This run uses the ASAP7 PDK with modified .lib files. The gates' delay, capacitance and power values were changed, so the results differ from those of the original ASAP7. The other PDK files (.lef, .gds, wire RC) are unchanged.

**config.mk**
```make
export PLATFORM = asap7
export DESIGN_NAME = branch_rs_queue
export DESIGN_NICKNAME = d
export VERILOG_FILES = /design/src/rtl/branch_rs_queue.sv
export SDC_FILE = /design/constraint.sdc
export NUM_CORES = 2
export LEC_CHECK = 0
export BUFFER_PORTS_ARGS = -buffer_cell BUFx2_ASAP7_75t_R
export CAP_MARGIN = 10
export CORE_ASPECT_RATIO = 0.9
export CORE_MARGIN = 1
export CORE_UTILIZATION = 55
export CORNER = TC
export DETAILED_ROUTE_END_ITERATION = 12
export GPL_ROUTABILITY_DRIVEN = 0
export GPL_TIMING_DRIVEN = 0
export PLACE_DENSITY_LB_ADDON = 0.05
export SLEW_MARGIN = 20
export SYNTH_ARGS = -nofsm -noshare
export SYNTH_HDL_FRONTEND = slang
export SYNTH_SLANG_ARGS = --single-unit
export TC_NLDM_LIB_FILES = /design/modified/asap7sc7p5t_AO_RVT_TT_nldm_211120.lib /design/modified/asap7sc7p5t_INVBUF_RVT_TT_nldm_220122.lib /design/modified/asap7sc7p5t_OA_RVT_TT_nldm_211120.lib /design/modified/asap7sc7p5t_SIMPLE_RVT_TT_nldm_211120.lib /design/modified/asap7sc7p5t_SEQ_RVT_TT_nldm_220123.lib
```
**constraint.sdc**
```tcl
# times in ps, capacitances in fF
create_clock -name clk -period 1755 [get_ports clk]
set_input_delay 175.5 -clock clk [delete_from_list [all_inputs] [get_ports clk]]
set_output_delay 175.5 -clock clk [all_outputs]
set_load 10 [all_outputs]
```
**src/rtl/branch_rs_queue.sv**
```systemverilog
// Branch reservation station: DEPTH entries with multi-port CDB wakeup, dispatch-cycle bypass,
// age-matrix oldest-first select and a registered valid/ready issue stage.
module branch_rs_queue #(
   parameter  int WIDTH   = 31,
   parameter  int ROB     = 2,
   parameter  int C_WIDTH = 7,
   parameter  int DEPTH   = 4,
   parameter  int NCDB    = 2,
   localparam int CW      = $clog2(DEPTH + 1),
   localparam int IW      = $clog2(DEPTH)
) (
   input  logic                        clk,
   input  logic                        globalResetN,
   input  logic                        dispValid,
   output logic                        dispReady,
   input  logic signed [WIDTH:0]       value1,
   input  logic signed [WIDTH:0]       value2,
   input  logic                        ready1,
   input  logic                        ready2,
   input  logic [ROB:0]                rob1,
   input  logic [ROB:0]                rob2,
   input  logic [ROB:0]                robInstr,
   input  logic [C_WIDTH:0]            branchControl,
   input  logic [WIDTH:0]              predictedPC,
   input  logic [WIDTH:0]              address,
   input  logic [WIDTH:0]              seqPC,
   input  logic [NCDB-1:0]             cdbValid,
   input  logic [NCDB*(ROB+1)-1:0]     cdbRob,
   input  logic [NCDB*(WIDTH+1)-1:0]   cdbValue,
   input  logic                        flush,
   output logic                        issueValid,
   input  logic                        issueReady,
   output logic signed [WIDTH:0]       src1,
   output logic signed [WIDTH:0]       src2,
   output logic [C_WIDTH:0]            instrInfo,
   output logic [ROB:0]                instrRob,
   output logic [WIDTH:0]              predictedAddress,
   output logic [WIDTH:0]              targetAddress,
   output logic [WIDTH:0]              nxtPC,
   output logic [DEPTH-1:0]            busy,
   output logic [CW-1:0]               count
);

   logic [DEPTH-1:0] r_valid, r_rdy1, r_rdy2;
   logic [WIDTH:0]   r_v1 [DEPTH];
   logic [WIDTH:0]   r_v2 [DEPTH];
   logic [ROB:0]     r_tag1 [DEPTH];
   logic [ROB:0]     r_tag2 [DEPTH];
   logic [ROB:0]     r_rob [DEPTH];
   logic [C_WIDTH:0] r_ctl [DEPTH];
   logic [WIDTH:0]   r_pred [DEPTH];
   logic [WIDTH:0]   r_tgt [DEPTH];
   logic [WIDTH:0]   r_seq [DEPTH];
   // Row i, bit j set means entry i is older than entry j.
   logic [DEPTH-1:0] r_age [DEPTH];
   logic [CW-1:0]    r_count;

   logic             r_iss_valid;
   logic [WIDTH:0]   r_src1, r_src2, r_pred_o, r_tgt_o, r_nxt_o;
   logic [C_WIDTH:0] r_info;
   logic [ROB:0]     r_irob;

   logic [DEPTH-1:0] w_hit1, w_hit2, w_cand, w_sel;
   logic [WIDTH:0]   w_wv1 [DEPTH];
   logic [WIDTH:0]   w_wv2 [DEPTH];
   logic             w_dhit1, w_dhit2, w_disp, w_load, w_fire;
   logic [WIDTH:0]   w_dv1, w_dv2;
   logic [IW-1:0]    w_free_idx, w_sel_idx;

   // Lowest-numbered matching port wins because it is evaluated last.
   function automatic logic [WIDTH+1:0] cdb_lookup(input logic [ROB:0] tag,
                                                   input logic [NCDB-1:0] vld,
                                                   input logic [NCDB*(ROB+1)-1:0] tags,
                                                   input logic [NCDB*(WIDTH+1)-1:0] vals);
      logic [WIDTH+1:0] res;
      res = '0;
      for (int k = NCDB - 1; k >= 0; k--)
         if (vld[k] && tags[k*(ROB+1) +: ROB+1] == tag)
            res = {1'b1, vals[k*(WIDTH+1) +: WIDTH+1]};
      return res;
   endfunction

   // NOTE: every output of this block gets a default before the loops so no latch is inferred.
   always_comb begin
      w_free_idx = '0;
      w_sel_idx  = '0;
      w_cand     = r_valid & r_rdy1 & r_rdy2;
      for (int i = 0; i < DEPTH; i++) begin
         {w_hit1[i], w_wv1[i]} = cdb_lookup(r_tag1[i], cdbValid, cdbRob, cdbValue);
         {w_hit2[i], w_wv2[i]} = cdb_lookup(r_tag2[i], cdbValid, cdbRob, cdbValue);
         w_sel[i] = w_cand[i] & ~|(w_cand & ~r_age[i] & ~(DEPTH'(1) << i));
      end
      for (int i = DEPTH - 1; i >= 0; i--)
         if (!r_valid[i]) w_free_idx = IW'(i);
      for (int i = 0; i < DEPTH; i++)
         if (w_sel[i]) w_sel_idx = IW'(i);
      {w_dhit1, w_dv1} = cdb_lookup(rob1, cdbValid, cdbRob, cdbValue);
      {w_dhit2, w_dv2} = cdb_lookup(rob2, cdbValid, cdbRob, cdbValue);
   end

   assign dispReady = (r_count < CW'(DEPTH));
   assign w_disp    = dispValid & dispReady & ~flush;
   assign w_load    = ~r_iss_valid | issueReady;
   assign w_fire    = w_load & (|w_cand) & ~flush;

   // NOTE: sequential state uses non-blocking assignments only, so every read sees pre-edge values.
   always_ff @(posedge clk or negedge globalResetN) begin
      if (!globalResetN) begin
         // NOTE: the entry file is a small flop array, so every field is reset rather than left as RAM.
         for (int i = 0; i < DEPTH; i++) begin
            r_v1[i]   <= '0;
            r_v2[i]   <= '0;
            r_tag1[i] <= '0;
            r_tag2[i] <= '0;
            r_rob[i]  <= '0;
            r_ctl[i]  <= '0;
            r_pred[i] <= '0;
            r_tgt[i]  <= '0;
            r_seq[i]  <= '0;
            r_age[i]  <= '0;
         end
         r_valid     <= '0;
         r_rdy1      <= '0;
         r_rdy2      <= '0;
         r_count     <= '0;
         r_iss_valid <= 1'b0;
         r_src1      <= '0;
         r_src2      <= '0;
         r_info      <= '1;
         r_irob      <= '0;
         r_pred_o    <= '0;
         r_tgt_o     <= '0;
         r_nxt_o     <= '0;
      end else if (flush) begin
         r_valid     <= '0;
         r_count     <= '0;
         r_iss_valid <= 1'b0;
         r_src1      <= '0;
         r_src2      <= '0;
         r_info      <= '1;
         r_irob      <= '0;
         r_pred_o    <= '0;
         r_tgt_o     <= '0;
         r_nxt_o     <= '0;
      end else begin
         for (int i = 0; i < DEPTH; i++) begin
            if (r_valid[i] && !r_rdy1[i] && w_hit1[i]) begin
               r_rdy1[i] <= 1'b1;
               r_v1[i]   <= w_wv1[i];
            end
            if (r_valid[i] && !r_rdy2[i] && w_hit2[i]) begin
               r_rdy2[i] <= 1'b1;
               r_v2[i]   <= w_wv2[i];
            end
         end
         if (w_load) begin
            r_iss_valid <= w_fire;
            if (w_fire) begin
               r_src1              <= r_v1[w_sel_idx];
               r_src2              <= r_v2[w_sel_idx];
               r_info              <= r_ctl[w_sel_idx];
               r_irob              <= r_rob[w_sel_idx];
               r_pred_o            <= r_pred[w_sel_idx];
               r_tgt_o             <= r_tgt[w_sel_idx];
               r_nxt_o             <= r_seq[w_sel_idx];
               r_valid[w_sel_idx]  <= 1'b0;
            end else begin
               r_src1   <= '0;
               r_src2   <= '0;
               r_info   <= '1;
               r_irob   <= '0;
               r_pred_o <= '0;
               r_tgt_o  <= '0;
               r_nxt_o  <= '0;
            end
         end
         // The free slot is never the one being issued, so both writes can share an edge.
         if (w_disp) begin
            r_valid[w_free_idx] <= 1'b1;
            r_rdy1[w_free_idx]  <= ready1 | w_dhit1;
            r_rdy2[w_free_idx]  <= ready2 | w_dhit2;
            r_v1[w_free_idx]    <= ready1 ? value1 : w_dv1;
            r_v2[w_free_idx]    <= ready2 ? value2 : w_dv2;
            r_tag1[w_free_idx]  <= rob1;
            r_tag2[w_free_idx]  <= rob2;
            r_rob[w_free_idx]   <= robInstr;
            r_ctl[w_free_idx]   <= branchControl;
            r_pred[w_free_idx]  <= predictedPC;
            r_tgt[w_free_idx]   <= address;
            r_seq[w_free_idx]   <= seqPC;
            for (int j = 0; j < DEPTH; j++) begin
               if (j == int'(w_free_idx)) r_age[j] <= '0;
               else                       r_age[j][w_free_idx] <= 1'b1;
            end
         end
         r_count <= r_count + CW'(w_disp) - CW'(w_fire);
      end
   end

   assign issueValid       = r_iss_valid;
   assign src1             = r_src1;
   assign src2             = r_src2;
   assign instrInfo        = r_info;
   assign instrRob         = r_irob;
   assign predictedAddress = r_pred_o;
   assign targetAddress    = r_tgt_o;
   assign nxtPC            = r_nxt_o;
   assign busy             = r_valid;
   assign count            = r_count;

endmodule
```
**asap7_excerpts/config.mk**
```make
# Excerpt of asap7/config.mk
# The design's config.mk overrides what is set with ?=.
export DONT_USE_CELLS          = *x1p*_ASAP7* *xp*_ASAP7*
export DONT_USE_CELLS          += SDF* ICG*
export MIN_ROUTING_LAYER       ?= M2
export MIN_CLK_ROUTING_LAYER   ?= M4
export MAX_ROUTING_LAYER       ?= M7
```
**asap7_excerpts/tech.lef**
```lef
# Excerpt of asap7/lef/asap7_tech_1x_201209.lef
LAYER M1
  TYPE ROUTING ;
  DIRECTION VERTICAL ;
  PITCH 0.036 ;
  WIDTH 0.018 ;
END M1
LAYER M2
  TYPE ROUTING ;
  DIRECTION HORIZONTAL ;
  WIDTH 0.018 ;
  PITCH 0.045 0.036 ;
END M2
LAYER M3
  TYPE ROUTING ;
  DIRECTION VERTICAL ;
  PITCH 0.036 ;
  WIDTH 0.018 ;
END M3
LAYER M4
  TYPE ROUTING ;
  DIRECTION HORIZONTAL ;
  PITCH 0.048 ;
  WIDTH 0.024 ;
END M4
LAYER M5
  TYPE ROUTING ;
  DIRECTION VERTICAL ;
  PITCH 0.048 ;
  WIDTH 0.024 ;
END M5
LAYER M6
  TYPE ROUTING ;
  DIRECTION HORIZONTAL ;
  PITCH 0.064 ;
  WIDTH 0.032 ;
END M6
LAYER M7
  TYPE ROUTING ;
  DIRECTION VERTICAL ;
  PITCH 0.064 ;
  WIDTH 0.032 ;
  TYPE ROUTING ;
  DIRECTION VERTICAL ;
END M7
# Excerpt of asap7/lef/asap7sc7p5t_28_R_1x_220121a.lef
SITE asap7sc7p5t
  CLASS CORE ;
  SIZE 0.054 BY 0.270 ;
END asap7sc7p5t
```
**asap7_excerpts/setRC.tcl**
```tcl
# Excerpt of asap7/setRC.tcl
# Resistance in kohm and capacitance in fF, per um of wire. Final timing uses extracted values instead.
set_layer_rc -layer M2 -resistance 4.62311E-02 -capacitance 1.84542E-01
set_layer_rc -layer M3 -resistance 3.63251E-02 -capacitance 1.53955E-01
set_layer_rc -layer M4 -resistance 2.03083E-02 -capacitance 1.89434E-01
set_layer_rc -layer M5 -resistance 1.93005E-02 -capacitance 1.71593E-01
set_layer_rc -layer M6 -resistance 1.18619E-02 -capacitance 1.76146E-01
set_layer_rc -layer M7 -resistance 1.25311E-02 -capacitance 1.47030E-01
set_wire_rc -signal -resistance 3.23151E-02 -capacitance 1.73323E-01
set_wire_rc -clock -resistance 5.13971E-02 -capacitance 1.44549E-01
```
**asap7_excerpts/modified/cells.lib**
```liberty
/* Modified .lib (not the original ASAP7 values) */
/* An excerpt, not the whole library; the values are the modified ones that the flow read. Cells:
   for some kinds of gate, the type with the most total area after synthesis. Some cells of the
   worst setup path after layout are included. Some of that path's arcs have their delay table, with
   only the index points near the path's slews and loads. Of an arc's conditions, only those that
   set its delay on the path are kept. Further tables are examples, with their first few index
   points only. Units and nominal conditions, the same in each file, are given once. Other cells,
   attributes and tables are omitted. */
/* /design/modified/asap7sc7p5t_AO_RVT_TT_nldm_211120.lib (modified) */
library (asap7sc7p5t_AO_RVT_TT_nldm_211120) {
  delay_model : table_lookup;
  capacitive_load_unit (1,ff);
  leakage_power_unit : "1pW";
  time_unit : "1ps";
  voltage_unit : "1V";
  nom_voltage : 0.7;
  lu_table_template (delay_template_7x7_x1) {
    variable_1 : input_net_transition;
    variable_2 : total_output_net_capacitance;
  }
  power_lut_template (power_template_7x7_x1) {
    variable_1 : input_transition_time;
    variable_2 : total_output_net_capacitance;
  }
  cell (AO21x1_ASAP7_75t_R) {
    area : 0.08748;
    leakage_power () {
      value : 126.186;
    }
    pin (Y) {
      direction : output;
      function : "(A1 * A2) + (B)";
      internal_power () {
        related_pin : "B";
        when : "(!A1 * !A2)";
        rise_power (power_template_7x7_x1) {
          index_1 ("5, 10, 20");
          index_2 ("0.72, 1.44, 2.88");
          values ( \
            "0.0919755, 0.0956647, 0.098685", \
            "0.0881899, 0.0916707, 0.094802", \
            "0.0844808, 0.0874143, 0.0913658" \
          );
        }
      }
    }
    pin (A1) {
      direction : input;
      capacitance : 0.567145;
    }
    pin (A2) {
      direction : input;
      capacitance : 0.58142;
    }
    pin (B) {
      direction : input;
      capacitance : 0.582152;
    }
  }
  cell (AO222x2_ASAP7_75t_R) {
    area : 0.17496;
    pin (Y) {
      direction : output;
      function : "(A1 * A2) + (B1 * B2) + (C1 * C2)";
      timing () {
        related_pin : "A1";
        timing_sense : positive_unate;
        timing_type : combinational;
        when : "(A2 * B1 * !B2 * !C1 * !C2)";
        cell_rise (delay_template_7x7_x1) {
          index_1 ("80, 160, 320");
          index_2 ("1.44, 2.88, 5.76");
          values ( \
            "87.4686, 95.1461, 107.835", \
            "111.494, 119.572, 132.717", \
            "142.303, 151.587, 165.545" \
          );
        }
      }
    }
    pin (A1) {
      direction : input;
      capacitance : 0.558918;
    }
    pin (A2) {
      direction : input;
      capacitance : 0.524959;
    }
    pin (B1) {
      direction : input;
      capacitance : 0.555286;
    }
    pin (B2) {
      direction : input;
      capacitance : 0.509027;
    }
    pin (C1) {
      direction : input;
      capacitance : 0.600927;
    }
    pin (C2) {
      direction : input;
      capacitance : 0.556703;
    }
  }
}
/* /design/modified/asap7sc7p5t_INVBUF_RVT_TT_nldm_220122.lib (modified) */
library (asap7sc7p5t_INVBUF_RVT_TT_nldm_211120) {
  lu_table_template (delay_template_7x7_x1) {
    variable_1 : input_net_transition;
    variable_2 : total_output_net_capacitance;
  }
  cell (BUFx2_ASAP7_75t_R) {
    area : 0.0729;
    leakage_power () {
      value : 210.096;
    }
    pin (Y) {
      direction : output;
      function : "A";
      timing () {
        related_pin : "A";
        timing_sense : positive_unate;
        timing_type : combinational;
        cell_rise (delay_template_7x7_x1) {
          index_1 ("80, 160, 320");
          index_2 ("5.76, 11.52, 23.04");
          values ( \
            "83.8762, 105.714, 148.714", \
            "102.831, 124.721, 167.766", \
            "127.837, 149.845, 192.535" \
          );
        }
      }
    }
    pin (A) {
      direction : input;
      capacitance : 0.625106;
    }
  }
  cell (INVx1_ASAP7_75t_R) {
    area : 0.04374;
    leakage_power () {
      value : 67.5296;
    }
    pin (Y) {
      direction : output;
      function : "!A";
      timing () {
        related_pin : "A";
        timing_sense : negative_unate;
        timing_type : combinational;
        cell_rise (delay_template_7x7_x1) {
          index_1 ("5, 10, 20");
          index_2 ("0.72, 1.44");
          values ( \
            "13.1927, 18.7968", \
            "16.6158, 22.1864", \
            "22.143, 29.163" \
          );
        }
      }
    }
    pin (A) {
      direction : input;
      capacitance : 0.700519;
    }
  }
}
/* /design/modified/asap7sc7p5t_OA_RVT_TT_nldm_211120.lib (modified) */
library (asap7sc7p5t_OA_RVT_TT_nldm_211120) {
  lu_table_template (delay_template_7x7_x1) {
    variable_1 : input_net_transition;
    variable_2 : total_output_net_capacitance;
  }
  cell (OA21x2_ASAP7_75t_R) {
    area : 0.10206;
    leakage_power () {
      value : 222.278;
    }
    pin (Y) {
      direction : output;
      function : "(A1 * B) + (A2 * B)";
      timing () {
        related_pin : "A1";
        timing_sense : positive_unate;
        timing_type : combinational;
        cell_rise (delay_template_7x7_x1) {
          index_1 ("5, 10");
          index_2 ("1.44, 2.88, 5.76");
          values ( \
            "24.6108, 28.9139, 36.3824", \
            "26.3854, 30.6855, 38.1448" \
          );
        }
      }
    }
    pin (A1) {
      direction : input;
      capacitance : 0.532497;
    }
    pin (A2) {
      direction : input;
      capacitance : 0.561495;
    }
    pin (B) {
      direction : input;
      capacitance : 0.549748;
    }
  }
}
/* /design/modified/asap7sc7p5t_SIMPLE_RVT_TT_nldm_211120.lib (modified) */
library (asap7sc7p5t_SIMPLE_RVT_TT_nldm_211120) {
  lu_table_template (delay_template_7x7_x1) {
    variable_1 : input_net_transition;
    variable_2 : total_output_net_capacitance;
  }
  power_lut_template (power_template_7x7_x1) {
    variable_1 : input_transition_time;
    variable_2 : total_output_net_capacitance;
  }
  cell (AND3x1_ASAP7_75t_R) {
    area : 0.08748;
    leakage_power () {
      value : 123.935;
    }
    pin (Y) {
      direction : output;
      function : "(A * B * C)";
      timing () {
        related_pin : "A";
        timing_sense : positive_unate;
        timing_type : combinational;
        cell_rise (delay_template_7x7_x1) {
          index_1 ("5, 10, 20");
          index_2 ("0.72, 1.44, 2.88");
          values ( \
            "29.1313, 34.1618, 42.7651", \
            "30.8547, 35.9482, 44.4526", \
            "34.6666, 39.6137, 48.2019" \
          );
        }
      }
      internal_power () {
        related_pin : "C";
        rise_power (power_template_7x7_x1) {
          index_1 ("5, 10");
          index_2 ("0.72, 1.44");
          values ( \
            "0.129802, 0.135464", \
            "0.125534, 0.130937" \
          );
        }
      }
    }
    pin (A) {
      direction : input;
      capacitance : 0.648731;
    }
    pin (B) {
      direction : input;
      capacitance : 0.608317;
    }
    pin (C) {
      direction : input;
      capacitance : 0.607519;
    }
  }
  cell (FAx1_ASAP7_75t_R) {
    area : 0.20412;
    leakage_power () {
      value : 214.311;
    }
    pin (CON) {
      direction : output;
      function : "(!A * !B) + (!A * !CI) + (!B * !CI)";
      timing () {
        related_pin : "A";
        timing_sense : negative_unate;
        timing_type : combinational;
        cell_rise (delay_template_7x7_x1) {
          index_1 ("5, 10");
          index_2 ("0.72, 1.44, 2.88");
          values ( \
            "27.3953, 35.4316, 51.4164", \
            "29.6773, 37.7903, 53.7554" \
          );
        }
      }
    }
    pin (SN) {
      direction : output;
      function : "(A * B * !CI) + (A * !B * CI) + (!A * B * CI) + (!A * !B * !CI)";
    }
    pin (A) {
      direction : input;
      capacitance : 1.62599;
    }
    pin (B) {
      direction : input;
      capacitance : 1.77707;
    }
    pin (CI) {
      direction : input;
      capacitance : 1.33007;
    }
  }
  cell (NAND2x1_ASAP7_75t_R) {
    area : 0.08748;
    leakage_power () {
      value : 71.1637;
    }
    pin (Y) {
      direction : output;
      function : "(!A) + (!B)";
      timing () {
        related_pin : "A";
        timing_sense : negative_unate;
        timing_type : combinational;
        cell_fall (delay_template_7x7_x1) {
          index_1 ("40, 80, 160, 320");
          index_2 ("1.44, 2.88, 5.76");
          values ( \
            "25.4422, 33.5511, 47.8567", \
            "32.0001, 42.3777, 59.5597", \
            "39.1365, 53.6954, 76.3523", \
            "44.6009, 65.5718, 97.2272" \
          );
        }
      }
    }
    pin (A) {
      direction : input;
      capacitance : 0.782245;
    }
    pin (B) {
      direction : input;
      capacitance : 0.782361;
    }
  }
  cell (NOR2x1_ASAP7_75t_R) {
    area : 0.08748;
    leakage_power () {
      value : 66.4709;
    }
    pin (Y) {
      direction : output;
      function : "(!A * !B)";
      timing () {
        related_pin : "B";
        timing_sense : negative_unate;
        timing_type : combinational;
        cell_rise (delay_template_7x7_x1) {
          index_1 ("40, 80");
          index_2 ("5.76, 11.52, 23.04");
          values ( \
            "50.887, 79.8225, 137.425", \
            "66.9108, 97.4494, 155.406" \
          );
        }
      }
    }
    pin (A) {
      direction : input;
      capacitance : 1.05143;
    }
    pin (B) {
      direction : input;
      capacitance : 1.06804;
    }
  }
  cell (OR3x1_ASAP7_75t_R) {
    area : 0.08748;
    leakage_power () {
      value : 126.447;
    }
    pin (Y) {
      direction : output;
      function : "(A) + (B) + (C)";
    }
    pin (A) {
      direction : input;
      capacitance : 0.502783;
    }
    pin (B) {
      direction : input;
      capacitance : 0.470103;
    }
    pin (C) {
      direction : input;
      capacitance : 0.470346;
    }
  }
  cell (OR4x1_ASAP7_75t_R) {
    area : 0.10206;
    pin (Y) {
      direction : output;
      function : "(A) + (B) + (C) + (D)";
      timing () {
        related_pin : "D";
        timing_sense : positive_unate;
        timing_type : combinational;
        cell_fall (delay_template_7x7_x1) {
          index_1 ("20, 40, 80");
          index_2 ("1.44, 2.88, 5.76");
          values ( \
            "65.0059, 74.8357, 91.2932", \
            "70.0723, 79.8524, 96.3048", \
            "77.5582, 87.7261, 104.447" \
          );
        }
      }
    }
    pin (A) {
      direction : input;
      capacitance : 0.506749;
    }
    pin (B) {
      direction : input;
      capacitance : 0.469077;
    }
    pin (C) {
      direction : input;
      capacitance : 0.46561;
    }
    pin (D) {
      direction : input;
      capacitance : 0.482147;
    }
  }
  cell (TIEHIx1_ASAP7_75t_R) {
    area : 0.04374;
    leakage_power () {
      value : 1.15742;
    }
    pin (H) {
      direction : output;
      function : "1";
    }
  }
  cell (XOR2x2_ASAP7_75t_R) {
    area : 0.16038;
    leakage_power () {
      value : 342.192;
    }
    pin (Y) {
      direction : output;
      function : "(A * !B) + (!A * B)";
      timing () {
        related_pin : "A";
        timing_sense : positive_unate;
        timing_type : combinational;
        when : "!B";
        cell_rise (delay_template_7x7_x1) {
          index_1 ("5, 10, 20");
          index_2 ("1.44, 2.88, 5.76");
          values ( \
            "32.7002, 38.246, 47.7506", \
            "34.4126, 39.9547, 49.4591", \
            "37.5878, 43.104, 52.5753" \
          );
        }
      }
    }
    pin (A) {
      direction : input;
      capacitance : 0.745878;
    }
    pin (B) {
      direction : input;
      capacitance : 0.787345;
    }
  }
}
/* /design/modified/asap7sc7p5t_SEQ_RVT_TT_nldm_220123.lib (modified) */
library (asap7sc7p5t_SEQ_RVT_TT_nldm_220123) {
  lu_table_template (delay_template_7x7) {
    variable_1 : input_net_transition;
    variable_2 : total_output_net_capacitance;
  }
  power_lut_template (passive_power_template_7x1) {
    variable_1 : input_transition_time;
  }
  cell (DFFASRHQNx1_ASAP7_75t_R) {
    area : 0.37908;
    leakage_power () {
      value : 343.38;
    }
    pin (QN) {
      direction : output;
      function : "IQN";
      timing () {
        related_pin : "CLK";
        timing_sense : non_unate;
        timing_type : rising_edge;
        cell_rise (delay_template_7x7) {
          index_1 ("20, 40");
          index_2 ("2.88, 5.76, 11.52, 23.04");
          values ( \
            "89.7202, 107.772, 138.875, 197.559", \
            "96.855, 114.912, 145.984, 204.869" \
          );
        }
      }
    }
    pin (CLK) {
      direction : input;
      capacitance : 0.560108;
      internal_power () {
        when : "(!D * !RESETN * !SETN * !QN)";
        rise_power (passive_power_template_7x1) {
          index_1 ("5, 10, 20");
          values ( \
            "0.216281, 0.213927, 0.209975" \
          );
        }
      }
    }
    pin (D) {
      direction : input;
      capacitance : 0.679632;
    }
    pin (RESETN) {
      direction : input;
      capacitance : 0.895146;
    }
    pin (SETN) {
      direction : input;
      capacitance : 1.30613;
    }
    ff (IQN,IQNN) {
      clear : "!SETN";
      clocked_on : "CLK";
      next_state : "!D";
      preset : "!RESETN";
    }
  }
}
```
(results with the modified .lib)
Cells and area after synthesis, for the excerpt's cell types:

Instances and area
* DFFASRHQNx1: count 904, total area 342.688 um^2
* AO21x1: count 759, total area 66.397 um^2
* AO222x2: count 271, total area 47.414 um^2
* AND3x1: count 488, total area 42.690 um^2
* BUFx2: count 398, total area 29.014 um^2
* INVx1: count 647, total area 28.300 um^2
* NOR2x1: count 258, total area 22.570 um^2
* OA21x2: count 156, total area 15.921 um^2
* OR3x1: count 114, total area 9.973 um^2
* XOR2x2: count 45, total area 7.217 um^2
* OR4x1: count 12, total area 1.225 um^2
* NAND2x1: count 12, total area 1.050 um^2
* FAx1: count 1, total area 0.204 um^2
* TIEHIx1: count 1, total area 0.044 um^2
* other types (29): count 1143, total area 135.055 um^2
* all cells: count 5209, total area 749.762 um^2

Cell delays on the worst setup path of the routed design:

With extracted wires. A load is pins plus wire; the timer also models wire resistance, so a delay can differ from the table's value at that load.

* path kind: reg2reg
* launch clock arrival: 235.5 ps

Arcs
* DFFASRHQNx1: pins CLK -> QN, transitions rise -> rise, input wire delay 0.0 ps, input transition 37.9 ps, fanout 5, load capacitance 8.03 fF, arc delay 124.7 ps, arrival at the output 360.2 ps
* NAND2x1: pins A -> Y, transitions rise -> fall, input wire delay 2.3 ps, input transition 110.9 ps, fanout 5, load capacitance 3.99 fF, arc delay 54.0 ps, arrival at the output 416.6 ps
* OR4x1: pins D -> Y, transitions fall -> fall, input wire delay 0.1 ps, input transition 67.2 ps, fanout 4, load capacitance 2.92 fF, arc delay 85.3 ps, arrival at the output 502.0 ps
* NOR2x1: pins B -> Y, transitions fall -> rise, input wire delay 0.3 ps, input transition 45.9 ps, fanout 9, load capacitance 14.23 fF, arc delay 94.6 ps, arrival at the output 596.8 ps
* BUFx2: pins A -> Y, transitions rise -> rise, input wire delay 3.0 ps, input transition 174.2 ps, fanout 10, load capacitance 18.24 fF, arc delay 149.7 ps, arrival at the output 749.5 ps
* BUFx2: pins A -> Y, transitions rise -> rise, input wire delay 4.4 ps, input transition 169.4 ps, fanout 10, load capacitance 13.28 fF, arc delay 129.2 ps, arrival at the output 883.1 ps
* AO222x2: pins A1 -> Y, transitions rise -> rise, input wire delay 7.6 ps, input transition 129.1 ps, fanout 1, load capacitance 1.09 fF, arc delay 100.3 ps, arrival at the output 991.0 ps

* arrival: 991.1 ps
* required time: 1960.2 ps
* slack: 969.1 ps

(results with the modified .lib)
==> run_results.csv <==
group,metric,value,unit
run_status,status,"finished clean",
clock_network,ctsHoldBuffers,109,
detailed_routing,wl_m4,4.57,mm
logic_synthesis,synth_top_area_cell,"DFFASRHQNx1",
die,die_h,37.0,um
setup_path,r2r-start,"count[2]",
clock_network,ctsResizeCount,0,
logic_synthesis,yosysTopAreaCellShare,0.457,
logic_synthesis,syn_inst,5209,
logic_synthesis,synth.cell_area,750,um2
sta,finalSetupViolations,0,
grt,grt_first_pass_wirelength,33.9,mm
place,port_buffers,430,
clock_network,clk_pin_slew,38,ps
sta,tightest_slew,193,ps
logic_synthesis,synth_area_leaders,"DFFASRHQNx1, AO21x1, AO222x2",
grt,grt_pass1_vias,52300,
sta,hold_viol_final,0,
layout,layout-drive-gt1-share,0.325,
setup_path,worstPathArrival,991,ps
setup_path,cp_max_fo,10,
job,max-cap-violations,0,
die,initial_core_util,0.554,
sta,rsz0062_at_grt,"no",
die,num_io_pins,436,
min_path,min_to,"r_tag1[1]",
setup_path,r2r-end,"r_v1[55]",
clock_network,cts_buffer_depth,3,
detailed_routing,drtAntennaViolNets,0,
detailed_routing,viasPerCell,8.79,
grt,grt_overflow_total,0,
setup_path,cp-start-kind,"register",
pwr,leakagePower,859,nW
logic_synthesis,ys_seq_area_frac,0.457,
die,rows,129,
setup_path,r2r_cells,6,
detailed_routing,drt_iter0_markers,1955,
detailed_routing,wl_m3,11.0,mm
pwr,ir_worst_vdd,944,uV
sta,slew-limit-headroom,0.397,
detailed_routing,via_count,62300,
setup_path,end_kind,"register",
clock_network,htree_num_levels,2,
place,place_area,841,um2
place,post-dp-hpwl,17.6,mm
setup_path,path_class,"reg -> reg",
sta,maxSlewViolCount,0,
detailed_routing,drtPass1Iterations,5,
clock_network,cts_sinks,904,
layout,final_nets,6983,
sta,fin_crit_sh,0.448,
layout,diodes,0,
layout,area_growth_syn_to_layout,16.3,%
min_path,holdPathStages,2,
logic_synthesis,ys_seq_elements,904,
logic_synthesis,async_flop_share,1.00,
logic_synthesis,synth-main-ff-cell,"DFFASRHQNx1",
grt,grt_use_total,0.187,
clock_network,cts_buffers,47,
detailed_routing,drc,0,
die,coreArea,1350,um2
sta,fin_skew,24.9,ps
layout,fin_area,872,um2
die,die_area,1520,um2
clock_network,worstSkewPairLatency,238,ps
setup_path,ff2ff_setup_slack,969,ps
min_path,holdCritStartpoint,"rob1[1]",
detailed_routing,wl,24.4,mm
logic_synthesis,postSynthAreaPerCell,0.144,um2
die,die_w,40.9,um
sta,holdWs,11.7,ps
logic_synthesis,synth_cell_types,43,
sta,fmax,1.27,GHz
pwr,powerDensity,2290,nW/um2
detailed_routing,m2Wirelength,7.51,mm
clock_network,cts-root-buf,"BUFx8",
setup_path,cp.required,1960,ps
sta,fin_crit,786,ps
clock_network,postCtsSetupRepairBufs,0,
detailed_routing,routedWlPerCell,3.44,um
clock_network,tritoncts,"built",
min_path,min_path_type,"in -> reg",
logic_synthesis,ys_warn_count,1,
grt,grt_max_degree,42,
sta,tns,0,ps
==> critical path: stages (launching register included) <==
cell and delay (ps):
DFFASRHQNx1 125, NAND2x1 54, OR4x1 85, NOR2x1 95, BUFx2 150, BUFx2 129, AO222x2 100
==> state kept, by name, summed over array words and instances (netlist names), 32 cells and up <==
name	flops
r_pred	128
src1	32
r_v2	128
r_v1	128
r_ctl	32
src2	32
targetAddress	32
r_seq	128
predictedAddress	32
r_tgt	128
nxtPC	32
==> routing by layer <==
layer / vias up / part of all wire / global-route usage
M1: 20500 / - / -
M2: 34300 / 0.31 / 0.438
M3: 6603 / 0.45 / 0.354
M4: 835 / 0.19 / 0.0794
M5: 57 / 0.049 / 0.0543
M6: 6 / 0.0034 / 0.00392
M7: - / 0.00033 / 0.000221
==> power breakdown <==
part	internal (mW)	leakage (nW)	total, mW	switching [mW]
combinational	0.365	638	0.827	0.462
sequential	0.593	168	0.698	0.106
clock	0.219	52.6	0.473	0.254
total	1.18	859	2.00	0.821
==> placed cells by master, fill, tap and decap left out, drive strengths merged, types with 7 or more instances in the layout <==
| cell | instances |
|---|---|
| AND4 | 27 |
| OAI21 | 119 |
| BUF | 1139 |
| AND2 | 453 |
| OA221 | 64 |
| DFFASRHQN | 904 |
| AOI22 | 11 |
| NOR2 | 259 |
| OR5 | 64 |
| TIEHI | 904 |
| OR3 | 115 |
| AND3 | 488 |
| AO222 | 271 |
| OA31 | 8 |
| AO21 | 759 |
| XNOR2 | 37 |
| AOI211 | 8 |
| OA21 | 156 |
| INV | 655 |
| OR4 | 12 |
| AO22 | 74 |
| XOR2 | 45 |
| OR2 | 7 |
| NOR3 | 7 |
| AO221 | 140 |
| AOI21 | 13 |
| NAND2 | 13 |
==> worst max-delay path by stage <==
stage	from	endpoint	slack (ps)	cells after the start
floorplan	busy[2]	count[2]	1057	12
CTS	busy[3]	count[2]	977	12
detailed placement	dispValid	r_v1[60]	903	7
finish	count[2]	r_v1[55]	969	6
global route	busy[3]	count[2]	954	12
global placement	globalResetN	instrInfo[0]	-3522	1
==> kinds of logic after synthesis <==
| kind of cell | count (synthesis) | synth area share |
|---|---|---|
| XOR/XNOR | 82 | 0.0175 |
| other | 1 | 0.0000583 |
| adder cells (fa/ha/maj) | 1 | 0.000272 |
| flip-flops | 904 | 0.457 |
| AND/OR/NAND/NOR | 1446 | 0.173 |
| AO/OA/AOI/OAI | 1628 | 0.261 |
| buffers and inverters | 1147 | 0.0912 |
==> Yosys cell counts (all sizes together), types with 64 or more instances <==
cell,number
AO222,271
INV,650
OA221,64
OAI21,119
AO22,74
NOR2,259
OR3,115
BUF,497
DFFASRHQN,904
AND3,488
AND2,453
AO221,140
OR5,64
AO21,759
OA21,156
==> layout make-up <==
cell class / instances / area, um2
flip-flops and latches: 904 / 343
repair buffers: 565 / 50.5
clock inverters: 7 / 1.09
tie cells: 904 / 39.5
multi-input cells: 3157 / 339
well taps: 323 / 9.42
inverters: 650 / 28.5
fillers: 7479 / 483
clock buffers: 77 / 21.4
plain buffers: 497 / 39.9
==> stage by stage <==
stage / instances / utilization / total power [mW] / setup WS [ps]
finish: 7084 / 0.644 / 2.00 / 969
global route: 7084 / 0.644 / 2.05 / 954
floorplan: 6112 / - / 1.36 / 1057
detailed placement: 6891 / 0.621 / 1.52 / 903
global placement: 6865 / 0.613 / 1.52 / -3522
CTS: 7084 / 0.644 / 1.98 / 977
Power figures use the tool's default switching activity.
